[src/rtl/if_id_skid_latch.sv]
// rtl/if_id_skid_latch.sv - IF/ID pipeline latch with 2-entry skid buffer and flush bubble
// Carries {npc, instr} from fetch to decode; in_ready is registered so decode stalls never reach fetch combinationally.
module if_id_skid_latch #(
  parameter int                 NPC_W     = 32,
  parameter int                 INSTR_W   = 32,
  parameter logic [INSTR_W-1:0] NOP_INSTR = '0
) (
  input  logic               clk,
  input  logic               reset,
  input  logic               flush,
  input  logic               in_valid,
  output logic               in_ready,
  input  logic [NPC_W-1:0]   in_npc,
  input  logic [INSTR_W-1:0] in_instr,
  output logic               out_valid,
  input  logic               out_ready,
  output logic [NPC_W-1:0]   out_npc,
  output logic [INSTR_W-1:0] out_instr,
  output logic [1:0]         count
);

  typedef enum logic [1:0] {
    S_EMPTY = 2'd0,
    S_BUSY  = 2'd1,
    S_FULL  = 2'd2
  } state_t;

  state_t             r_state;
  state_t             w_next;
  logic               r_in_ready;
  logic [NPC_W-1:0]   r_main_npc;
  logic [INSTR_W-1:0] r_main_instr;
  logic [NPC_W-1:0]   r_skid_npc;
  logic [INSTR_W-1:0] r_skid_instr;

  logic w_accept;
  logic w_xfer;
  logic w_load_main_in;
  logic w_load_main_skid;
  logic w_load_skid;
  logic w_load_bubble;
  logic w_clr_skid;

  assign out_valid = (r_state != S_EMPTY);
  assign in_ready  = r_in_ready;
  assign out_npc   = r_main_npc;
  assign out_instr = r_main_instr;
  assign count     = r_state;

  assign w_accept = in_valid & r_in_ready;
  assign w_xfer   = out_valid & out_ready;

  always_comb begin
    w_next           = r_state;
    w_load_main_in   = 1'b0;
    w_load_main_skid = 1'b0;
    w_load_skid      = 1'b0;
    w_load_bubble    = 1'b0;
    w_clr_skid       = 1'b0;
    case (r_state)
      S_EMPTY: begin
        if (w_accept) begin
          w_next         = S_BUSY;
          w_load_main_in = 1'b1;
        end
      end
      S_BUSY: begin
        if (w_accept && w_xfer) begin
          w_load_main_in = 1'b1;
        end else if (w_accept) begin
          w_next      = S_FULL;
          w_load_skid = 1'b1;
        end else if (w_xfer) begin
          w_next        = S_EMPTY;
          w_load_bubble = 1'b1;
        end
      end
      S_FULL: begin
        // in_ready is low here, so only a drain can happen
        if (w_xfer) begin
          w_next           = S_BUSY;
          w_load_main_skid = 1'b1;
          w_clr_skid       = 1'b1;
        end
      end
      default: begin
        w_next        = S_EMPTY;
        w_load_bubble = 1'b1;
        w_clr_skid    = 1'b1;
      end
    endcase
    // Redirect wins over everything: drop held and incoming entries alike
    if (flush) begin
      w_next           = S_EMPTY;
      w_load_main_in   = 1'b0;
      w_load_main_skid = 1'b0;
      w_load_skid      = 1'b0;
      w_load_bubble    = 1'b1;
      w_clr_skid       = 1'b1;
    end
  end

  always_ff @(posedge clk or posedge reset) begin
    if (reset) begin
      r_state    <= S_EMPTY;
      r_in_ready <= 1'b1;
    end else begin
      r_state    <= w_next;
      r_in_ready <= (w_next != S_FULL);
    end
  end

  always_ff @(posedge clk or posedge reset) begin
    if (reset) begin
      r_main_npc   <= '0;
      r_main_instr <= NOP_INSTR;
    end else if (w_load_bubble) begin
      r_main_npc   <= '0;
      r_main_instr <= NOP_INSTR;
    end else if (w_load_main_skid) begin
      r_main_npc   <= r_skid_npc;
      r_main_instr <= r_skid_instr;
    end else if (w_load_main_in) begin
      r_main_npc   <= in_npc;
      r_main_instr <= in_instr;
    end
  end

  always_ff @(posedge clk or posedge reset) begin
    if (reset) begin
      r_skid_npc   <= '0;
      r_skid_instr <= '0;
    end else if (w_clr_skid) begin
      r_skid_npc   <= '0;
      r_skid_instr <= '0;
    end else if (w_load_skid) begin
      r_skid_npc   <= in_npc;
      r_skid_instr <= in_instr;
    end
  end

endmodule
[config.mk]
export PLATFORM = ihp-sg13g2
export DESIGN_NAME = if_id_skid_latch
export DESIGN_NICKNAME = d
export VERILOG_FILES = /design/src/rtl/if_id_skid_latch.sv
export SDC_FILE = /design/constraint.sdc
export NUM_CORES = 1
export LEC_CHECK = 0
export BUFFER_PORTS_ARGS = -buffer_cell sg13g2_buf_1
export CELL_PAD_IN_SITES_DETAIL_PLACEMENT = 0
export CELL_PAD_IN_SITES_GLOBAL_PLACEMENT = 1
export CORE_ASPECT_RATIO = 0.8
export CORE_UTILIZATION = 25
export CTS_CLUSTER_DIAMETER = 150
export DETAILED_ROUTE_END_ITERATION = 8
export PLACE_DENSITY = 0.59
export REMOVE_ABC_BUFFERS = 1
export SYNTH_ARGS = -nofsm -noshare
export SYNTH_HDL_FRONTEND = slang
export SYNTH_SLANG_ARGS = --single-unit
[constraint.sdc]
create_clock -name clk -period 5.1 [get_ports clk]
set_clock_uncertainty 0.2 [all_clocks]
set_input_delay 0.255 -clock clk [delete_from_list [all_inputs] [get_ports clk]]
set_output_delay 0.255 -clock clk [all_outputs]
set_load 0.005 [all_outputs]
# == Yosys cells after proc, flatten, opt, wreduce, memory -nomap -nowiden ==
# Index checks and enable logic that the tools add are counted.
# totals
wordCells,51
reg_bits,131
# classes
mux,33
reduce_logical,7
n_eq_ne,3
bitwise_logic,2
# ops
op,count
2-to-1 mux 32 bit,10
2-to-1 mux 1 bit,13
2-to-1 mux 2 bit,6
case mux 1 bit (2 select lines),3
case mux 2 bit (3 select lines),1
nonzero test 2 bit,2
OR reduction 2 bit,2
nonzero test 3 bit,1
bitwise AND 1 bit,2
== test 2 x 1 -> 1 bit (second input constant),1
== test 2 bit (second input constant),1
zero test 2 bit,1
inequality test 2 bit (second input constant),1
logical AND 1 bit,1

# == Depth between registers and ports, before layout ==
# Gate-level depths: netlist (run 1).
# logic_depth
ltp_word,9
mapped_depth,7
ltp_nobuf,4

# == Least setup slack after synthesis (run 1) ==
# OpenSTA, ideal clock, no wires.
# synth_timing
path_type,register to register
start,"register r_state[1], in the netlist count[1]"
end,"register r_main_instr[24], in the netlist out_instr[24]"
path_stages_with_launch,8
setup_time_ns,0.119
t_arrival_ns,0.988
path_slack_ns,3.793
path_cell_list,dfrbpq_1 buf_16 nor2b_2 nand3_1 buf_8 buf_16 mux2_1 a21o_1
# synth_between
elab_chain_len,8
word_cells_on_any_way,20
cone_classes,eq/ne: 2; mux: 12; bitwise: 1; reduce/logical: 5
# synth_lines
item,line_no,source
from (decl),28,state_t r_state;
from (signal assigned),108,r_state <= w_next;
nonzero test 2 bit,44,assign out_valid = (r_state != S_EMPTY);
bitwise AND 1 bit,51,assign w_xfer = out_valid & out_ready;
2-to-1 mux 1 bit,"73, 80",
2-to-1 mux 1 bit,70,end else if (w_accept) begin
2-to-1 mux 1 bit,68,if (w_accept && w_xfer) begin
case mux 1 bit (2 select lines),60,case (r_state)
2-to-1 mux 1 bit,93,if (flush) begin
nonzero test 3 bit (no line) / 2-to-1 mux 32 bit (equally long branches),-,
to (signal assigned),122,r_main_instr <= r_skid_instr;
to (signal assigned),125,r_main_instr <= in_instr;
to (decl),32,logic [INSTR_W-1:0] r_main_instr;
# Several ways; a longest one is shown, not always the timed one.
# A chain may end at the register's enable or synchronous reset.

# == Worst setup path in the final report (run 1) ==
# layout_timing
start,input flush
end,"register r_main_npc[27], in the netlist out_npc[27]"
# layout_between
elab_chain_len,3
word_cells_on_any_way,6
cone_classes,mux: 5; reduce/logical: 1
# layout_lines
item,line_no,source
from (decl),10,"input logic flush,"
2-to-1 mux 1 bit,93,
2-to-1 mux 32 bit,120,end else if (w_load_main_skid) begin
2-to-1 mux 32 bit,117,end else if (w_load_bubble) begin
to (signal assigned),121,r_main_npc <= r_skid_npc;
to (signal assigned),124,r_main_npc <= in_npc;
to (decl),31,logic [NPC_W-1:0] r_main_npc;
# Several ways; a longest one is shown, not always the timed one.

==> impl_summary.log, run 1 <==
[metrics] outcome: complete, but fails checks
[metrics] violations in the final reports: max-fanout violations
[metrics] worst slew pin tran: 0.439 ns
[metrics] latest clock arrival within the worst-skew pair: 0.37 ns
[metrics] Leakage Power: 2080 nW
[metrics] global router's overall resource usage: 5.52%
[metrics] tapcell count: 0
[metrics] Seq pwr share: 49.1%
[metrics] number of pins with negative max-slew slack in the final report: 0
[metrics] count of port buffers added during placement: 136
[metrics] setup fix buffers added after clock tree synthesis: 0
[metrics] number of hold buffers added after CTS: 66
[metrics] critical path startpoint category: input pin
[metrics] relative slew slack: 82.5%
[metrics] number of max-fanout violations in the final report: 1
[metrics] portion of total power attributed to the clock network: 44.0%
[metrics] most common cell type on the critical path: sg13g2_buf_1
[metrics] total inserted antenna cells: 0
[metrics] cell at the slowest stage of the critical path: sg13g2_dlygate4sd3_1
[metrics] register area share after synthesis: 53.9%
[metrics] Final Instance Area: 15100 µm²
[metrics] setup total negative slack: 0 ns
[metrics] switching share of power: 17.3%
[metrics] filler instances: 3090
[metrics] class of the tightest hold or removal check: in2reg
[metrics] H-tree depth reported by CTS: 5
[metrics] drc violations: 0
[metrics] biggest area contributors in the synthesized netlist: sg13g2_dfrbpq_1 54%, sg13g2_mux2_1 9.9%, sg13g2_a21o_1 6.8%, sg13g2_inv_1 6.1%, sg13g2_o21ai_1 5.0%
[metrics] synthesized instance count: 653
[metrics] Die Ht: 230 µm
[metrics] Metal3 Wirelength: 12500 µm
[metrics] fraction of layout instances using a drive strength above 1: 5.32%
[metrics] number of setup violations in the final report: 0
[metrics] Period minus WS final: 2.24 ns
[metrics] CP Data Required Time: 5.15 ns
[metrics] boundary pin count: 137
[metrics] Placer Congestion: 0.498
[metrics] footprint of the multi-input gates: 3820 µm²
[metrics] cell area power density: 199 nW/µm²
[metrics] effective utilization at floorplan: 25.4%
[metrics] critical path's largest stage delay: 0.34 ns
[metrics] hold path start: in_valid
[metrics] hold slack final: 0.0484 ns
[metrics] signed area change from the synthesized netlist to the final layout: 27.0%
[metrics] mean routed wirelength per cell: 27.8 µm
[metrics] clock root buffer: sg13g2_buf_8
[metrics] reg2reg start: count[1]$_DFF_PP0_
[metrics] switching pwr: 0.522 mW
[metrics] type of the worst setup path: in2reg
[metrics] maximum VDD drop: 3.11 mV
[metrics] Worst-path clk slew: 0.02 ns
[metrics] fraction of synthesized cell area taken by the top area cell type: 53.9%
[metrics] Antenna Violating Nets Remaining: 0
[metrics] via count of the first global-routing pass: 5778
[metrics] antenna violations before repair: 0
[metrics] detailed-routing iteration count for the pre-antenna-repair pass: 6
[metrics] detailed-route via count: 5111
[metrics] Yosys cell types: 22
[metrics] worst path arrival time: 2.29 ns
[metrics] maximum achievable frequency: 447 MHz
[metrics] first-pass GRT wire length: 40200 µm
[metrics] placed cell areas: 12500 µm²
[metrics] post-CTS sizing: 0
[metrics] pin count of the biggest net entering global routing: 17
[metrics] DR iter-0 viols: 176
[metrics] Final period util: 43.9%
[metrics] Metal4 routed WL: 49 µm
[metrics] floorplan row count: 51
[metrics] hold violation count in the final report: 0
[metrics] clock net sink count: 131
[metrics] Core ar.: 46900 µm²
[metrics] remaining global-route overflow: 0
[metrics] share of total power in combinational logic: 6.9%
[metrics] Max clock buf depth: 3
[metrics] instance count after placement with tap cells included: 821
[metrics] flop and latch count out of synthesis: 131
[metrics] crit-path max FO: 8
[metrics] TritonCTS clock tree: done
[metrics] max-cap check violation count: 0
[metrics] RSZ-0062 raised after global routing: no
[metrics] post-DP HPWL: 20000 µm
[metrics] Critical Path, Cell by Cell: dlygate4sd3_1, buf_1, inv_1, nand3_1, buf_1, buf_1, buf_1, buf_1, mux2_1, a21o_1
[metrics] Die Outline Area: 64200 µm²
[metrics] mean number of vias per cell: 5.44
[metrics] cell type with the highest aggregate area in the netlist: sg13g2_dfrbpq_1
[metrics] average instance area after synthesis: 18.2 µm²
[metrics] register area: 6420 µm²
[metrics] post-synth design cell area: 11900 µm²
[metrics] horizontal die dimension: 279 µm
[metrics] number of non-filler instances in the completed layout: 939
[metrics] sum of routed wire segments on Metal2: 13600 µm
[metrics] Synth Warn #: 1
[metrics] type of element capturing the critical path: flip-flop
[metrics] number of CTS-inserted buffers: 49
[metrics] total number of nets in the final design: 1007
[metrics] internal power contribution: 2.49 mW
[metrics] final WL: 26100 µm
[metrics] origin of the worst setup path: flush
## final timing paths
| kind | to | slack, ns | depth (start not counted) |
|---|---|---|---|
| min in group asynchronous | out_npc[16]$_DFFE_PP0P_ | 0.06 | 2 |
| hold reg to reg | r_skid_instr[18]$_DFFE_PP0P_ | 0.10 | 2 |
| setup / recovery | out_npc[27]$_DFFE_PP0P_ | 2.86 | 10 |
| setup reg to reg | out_npc[27]$_DFFE_PP0P_ | 2.93 | 8 |
| max in group asynchronous | r_skid_npc[26]$_DFFE_PP0P_ | 3.52 | 7 |
| hold / removal | r_skid_instr[0]$_DFFE_PP0P_ | 0.05 | 5 |
## layout make-up
cell class	count	share of cell area [%]
sequential	131	42.5
multi-input combinational	343	25.3
timing repair buffer	280	17.4
clock buffer	49	9.95
inverter	133	4.79
clock inverter	3	0.108
## per-layer routing
layer | part of all wire [%] | global-route usage, %
Metal3 | 48 | 9.63
Metal2 | 52 | 12.7
Metal5 | 0 | 0
Metal4 | 0.19 | 0
## state kept, by name, summed over array words and instances, names as in the netlist
name / flops
count: 2
in_ready: 1
out_instr: 32
out_npc: 32
r_skid_instr: 32
r_skid_npc: 32
## worst max-delay path: cells and delay by family
kind / cells / cell delay, ns
buf+inv: 7 / 1.58
compound gates: 1 / 0.11
simple gates: 1 / 0.12
mux: 1 / 0.21
## cell families after synthesis
logic type / share of synthesized area (%)
and+or+nand+nor: 9.90
muxes: 9.91
xor gates and xnor gates: 0.122
DFF: 53.9
AOI/OAI and AO/OA: 12.2
buffers and inverters: 13.9
## placed cells by master, fill, tap and decap left out, types with 16 or more instances in the layout
master	count
sg13g2_buf_8	33
sg13g2_a21o_1	64
sg13g2_inv_1	136
sg13g2_o21ai_1	66
sg13g2_nand2_1	65
sg13g2_mux2_1	65
sg13g2_dfrbpq_1	131
sg13g2_dlygate4sd3_1	66
sg13g2_nor3_1	65
sg13g2_buf_16	16
sg13g2_buf_1	214
## cell usage after synthesis (all sizes together)
cell         count
inv            133
dfrbpq         131
o21ai           66
mux2            65
nand2           65
nor3            65
a21o            64
buf             41
dlygate4sd2      5
nor2             4
nand2b           3
nor2b            3
a21oi            2
a22oi            2
and2             1
nand3            1
nor4             1
xor2             1
## power groups by stage
stage | sequential (mW) | combinational (mW) | clock, mW
3_3_place_gp | 1.49 | 0.182 | 0
5_1_grt | 1.49 | 0.234 | 1.40
6_report | 1.48 | 0.207 | 1.33
4_1_cts | 1.48 | 0.213 | 1.34
2_1_floorplan | 1.50 | 0.0902 | 0
3_5_place_dp | 1.49 | 0.180 | 0
## through the flow
stage	util, %	power, mW	setup WS, ns
final	32.2	3.01	2.86
after CTS	32.2	3.04	2.80
after global routing	32.2	3.12	2.68
after detailed placement	26.7	1.67	2.77
after global placement	26.7	1.67	2.84
after floorplan	-	1.59	1.59
No activity file was read; power rests on OpenSTA's default activity.
==> run 2, diff against run 1 <==
--- a/config.mk
+++ b/config.mk
@@ -5,6 +5,7 @@
 export SDC_FILE = /design/constraint.sdc
 export NUM_CORES = 1
 export LEC_CHECK = 0
+export ABC_AREA = 1
 export BUFFER_PORTS_ARGS = -buffer_cell sg13g2_buf_1
 export CELL_PAD_IN_SITES_DETAIL_PLACEMENT = 0
 export CELL_PAD_IN_SITES_GLOBAL_PLACEMENT = 1
==> constraint.sdc (replaced) <==
create_clock -name clk -period 2.13 [get_ports clk]
set_clock_uncertainty 0.2 [all_clocks]
set_input_delay 0.1065 -clock clk [delete_from_list [all_inputs] [get_ports clk]]
set_output_delay 0.1065 -clock clk [all_outputs]
set_load 0.005 [all_outputs]
==> run 2 against run 1 <==
Compared with the run above:
- wire length grew 8.1%
- largest cell class unchanged
- first-iteration DRC count up 26%
- the flow still finishes with violations (max-fanout violations)
- critical endpoint is now out_instr[7]$_DFFE_PP0P_
- combinational power up 140%
- clock power rose by 140%
- non-clock buffer count grew 25
- global-route usage up 0.069 points
- core utilization down 0.20 points
- clock-buffer cell count unchanged
- critical path type is now reg2reg
- hold slack improved by 0.041 ns
- register-to-register slack got worse by 2.5 ns
- sequential share of layout area fell by 2.8 points
==> impl_summary.log, run 2 <==
[metrics] outcome: complete, but fails checks
[metrics] violations in the final reports: max-fanout violations
[metrics] most frequent cells in the layout: 338 x sg13g2_nand2_1, 215 x sg13g2_buf_1, 180 x sg13g2_nand2_2
[metrics] most common library cell in the layout ignoring fill and taps: sg13g2_nand2_1
[metrics] critical path startpoint category: flip-flop
[metrics] main combinational cell family by area after synthesis: simple AND/OR/NAND/NOR gates
[metrics] post-synth design cell area: 12700 µm²
[metrics] number of setup violations in the final report: 0
[metrics] boundary pin count: 137
[metrics] Placer Congestion: 0.503
[metrics] tapcell count: 0
[metrics] max-cap check violation count: 0
[metrics] number of pins with negative max-slew slack in the final report: 0
[metrics] RSZ-0062 raised after global routing: no
[metrics] TritonCTS clock tree: done
[metrics] antenna violations before repair: 0
[metrics] cell type with the highest aggregate area in the netlist: sg13g2_dfrbpq_1
[metrics] Synth Flop Type: sg13g2_dfrbpq_1
[metrics] slack of the critical path: 0.388 ns
[metrics] pin count of the biggest net entering global routing: 17
[metrics] clock net sink count: 131
[metrics] mux share of post-synthesis cell area: 0%
[metrics] Yosys cell types: 17
[metrics] detailed-route via count: 5623
[metrics] footprint of the multi-input gates: 5200 µm²
[metrics] final WL: 28300 µm
[metrics] number of CTS-inserted buffers: 49
[metrics] DR iter-0 viols: 221
[metrics] detailed-routing iteration count for the pre-antenna-repair pass: 4
[metrics] post-synthesis xor/xnor area fraction: 0%
[metrics] number of max-fanout violations in the final report: 1
[metrics] first-pass GRT wire length: 43300 µm
[metrics] CP Data Required Time: 2.17 ns
[metrics] class of the tightest hold or removal check: reg2reg
[metrics] clock root buffer: sg13g2_buf_8
[metrics] most instantiated library cell after synthesis: sg13g2_nand2_1
[metrics] Period minus WS final: 1.74 ns
[metrics] Leakage Power: 2240 nW
[metrics] simple-gate share of the synthesized area: 40.6%
[metrics] count of port buffers added during placement: 136
[metrics] type of the worst setup path: reg2reg
[metrics] flop and latch count out of synthesis: 131
[metrics] effective utilization at floorplan: 25.2%
[metrics] fraction of layout instances using a drive strength above 1: 23.8%
[metrics] Max clock buf depth: 3
[metrics] post-DP HPWL: 21700 µm
[metrics] Synth Warn #: 1
[metrics] worst slew pin tran: 0.315 ns
[metrics] mean number of vias per cell: 5.13
[metrics] remaining global-route overflow: 0
[metrics] biggest area contributors in the synthesized netlist: sg13g2_dfrbpq_1 50%, sg13g2_nand2_1 19%, sg13g2_nand2_2 15%, sg13g2_nand3_1 4.8%, sg13g2_buf_16 4.3%
[metrics] total number of nets in the final design: 1164
[metrics] maximum achievable frequency: 574 MHz
[metrics] cell area power density: 445 nW/µm²
[metrics] Die Ht: 237 µm
[metrics] relative slew slack: 87.4%
[metrics] leading post-synthesis cells by instance count: 338 x sg13g2_nand2_1, 180 x sg13g2_nand2_2, 131 x sg13g2_dfrbpq_1
[metrics] setup total negative slack: 0 ns
[metrics] register area share after synthesis: 50.4%
[metrics] drc violations: 0
[metrics] synthesized instance count: 788
[metrics] register area: 6420 µm²
[metrics] maximum VDD drop: 17.7 mV
[metrics] H-tree depth reported by CTS: 5
[metrics] setup fix buffers added after clock tree synthesis: 0
[metrics] worst path arrival time: 1.79 ns
[metrics] Placement Setup Slack: 0.380 ns
[metrics] latest clock arrival within the worst-skew pair: 0.37 ns
[metrics] type of element capturing the critical path: flip-flop
[metrics] Final period util: 81.8%
[metrics] filler instances: 3406
[metrics] hold violation count in the final report: 0
[metrics] average instance area after synthesis: 16.2 µm²
[metrics] Die Outline Area: 68100 µm²
[metrics] number of hold buffers added after CTS: 69
[metrics] floorplan row count: 53
[metrics] horizontal die dimension: 287 µm
[metrics] total inserted antenna cells: 0
[metrics] Worst-path clk slew: 0.03 ns
[metrics] mean routed wirelength per cell: 25.8 µm
[metrics] via count of the first global-routing pass: 6369
[metrics] fraction of synthesized cell area taken by the top area cell type: 50.4%
[metrics] Core ar.: 50500 µm²
[metrics] Antenna Violating Nets Remaining: 0
[metrics] global router's overall resource usage: 5.59%
[metrics] post-CTS sizing: 0
[metrics] post-synthesis compound-gate area fraction: 0.214%
[metrics] signed area change from the synthesized netlist to the final layout: 26.9%
[metrics] crit-path max FO: 8
run 2: cell types whose count changed in the layout (fill, tap and decap cells not counted), sizes merged, moves of 2 or more:
cell / previous run / this run
nand2: 65 / 518
inv: 136 / 8
nand3: 1 / 68
o21ai: 66 / 0
mux2: 65 / 0
nor3: 65 / 0
a21o: 64 / 0
buf: 263 / 285
nor2: 4 / 8
dlygate4sd3: 66 / 69
nand2b: 3 / 0
a22oi: 2 / 0
nand3b: 0 / 2
run 2: per-layer routing:
metal / share of wire [%] / vias up / routed length [µm] / global-route usage, %
Metal2: 52 / 2452 / 14800 / 12.7
Metal5: 0 / - / 0 / 0
Metal4: 0.22 / 0 / 62 / 0
Metal3: 47 / 7 / 13400 / 9.90
Metal1: - / 3164 / - / -
run 2: final timing paths:
path | from | cells past startpoint | slack [ns] | to
worst min-delay path | r_skid_npc[19]$_DFFE_PP0P_ | 2 | 0.09 | r_skid_npc[19]$_DFFE_PP0P_
worst max-delay path | count[1]$_DFF_PP0_ | 9 | 0.39 | out_instr[7]$_DFFE_PP0P_
worst min register to register | r_skid_npc[19]$_DFFE_PP0P_ | 2 | 0.09 | r_skid_npc[19]$_DFFE_PP0P_
min in group asynchronous | reset | 3 | 0.34 | r_skid_npc[27]$_DFFE_PP0P_
max in group asynchronous | reset | 5 | 0.82 | r_skid_npc[23]$_DFFE_PP0P_
worst max register to register | count[1]$_DFF_PP0_ | 9 | 0.39 | out_instr[7]$_DFFE_PP0P_
run 2: through the flow:
stage / hold slack [ns] / power [mW] / std cells / area, µm² / util (%)
after global placement: 0.0785 / 4.00 / 975 / 13500 / 26.8
final: 0.0897 / 7.19 / 1096 / 16200 / 32.0
after CTS: 0.0506 / 7.25 / 1096 / 16200 / 32.0
after detailed placement: 0.0837 / 3.99 / 975 / 13500 / 26.8
after floorplan: -0.0408 / 3.78 / 739 / 11700 / -
after global routing: 0.0682 / 7.45 / 1096 / 16200 / 32.0
run 2: logic make-up (layout without fill, tap and decap cells):
| family | count (synthesis) | count (layout) |
|---|---|---|
| simple gates | 600 | 600 |
| compound gates | 3 | 3 |
| buf+inv | 54 | 362 |
| flops | 131 | 131 |
run 2: cell type report:
type / count / area share (%)
Sequential cell: 131 / 39.7
Multi-Input combinational cell: 603 / 32.2
Timing Repair Buffer: 305 / 18.4
Clock buffer: 49 / 9.30
Inverter: 5 / 0.281
Clock inverter: 3 / 0.101
run 2: critical path: stages (launching register included):
cell             delay [ns]
sg13g2_dfrbpq_1        0.24
sg13g2_nand3_1         0.17
sg13g2_nor2_2          0.16
sg13g2_buf_1           0.18
sg13g2_buf_1           0.21
sg13g2_buf_1           0.23
sg13g2_nand2_1         0.09
sg13g2_nand2_1         0.06
sg13g2_nand2_2         0.05
sg13g2_nand2_2         0.03
run 2: report_power, final:
part	internal [mW]	total, mW	switching (mW)
logic	0.221	0.507	0.286
registers	3.48	3.52	0.0400
clock network	2.23	3.15	0.926
total	5.93	7.19	1.25
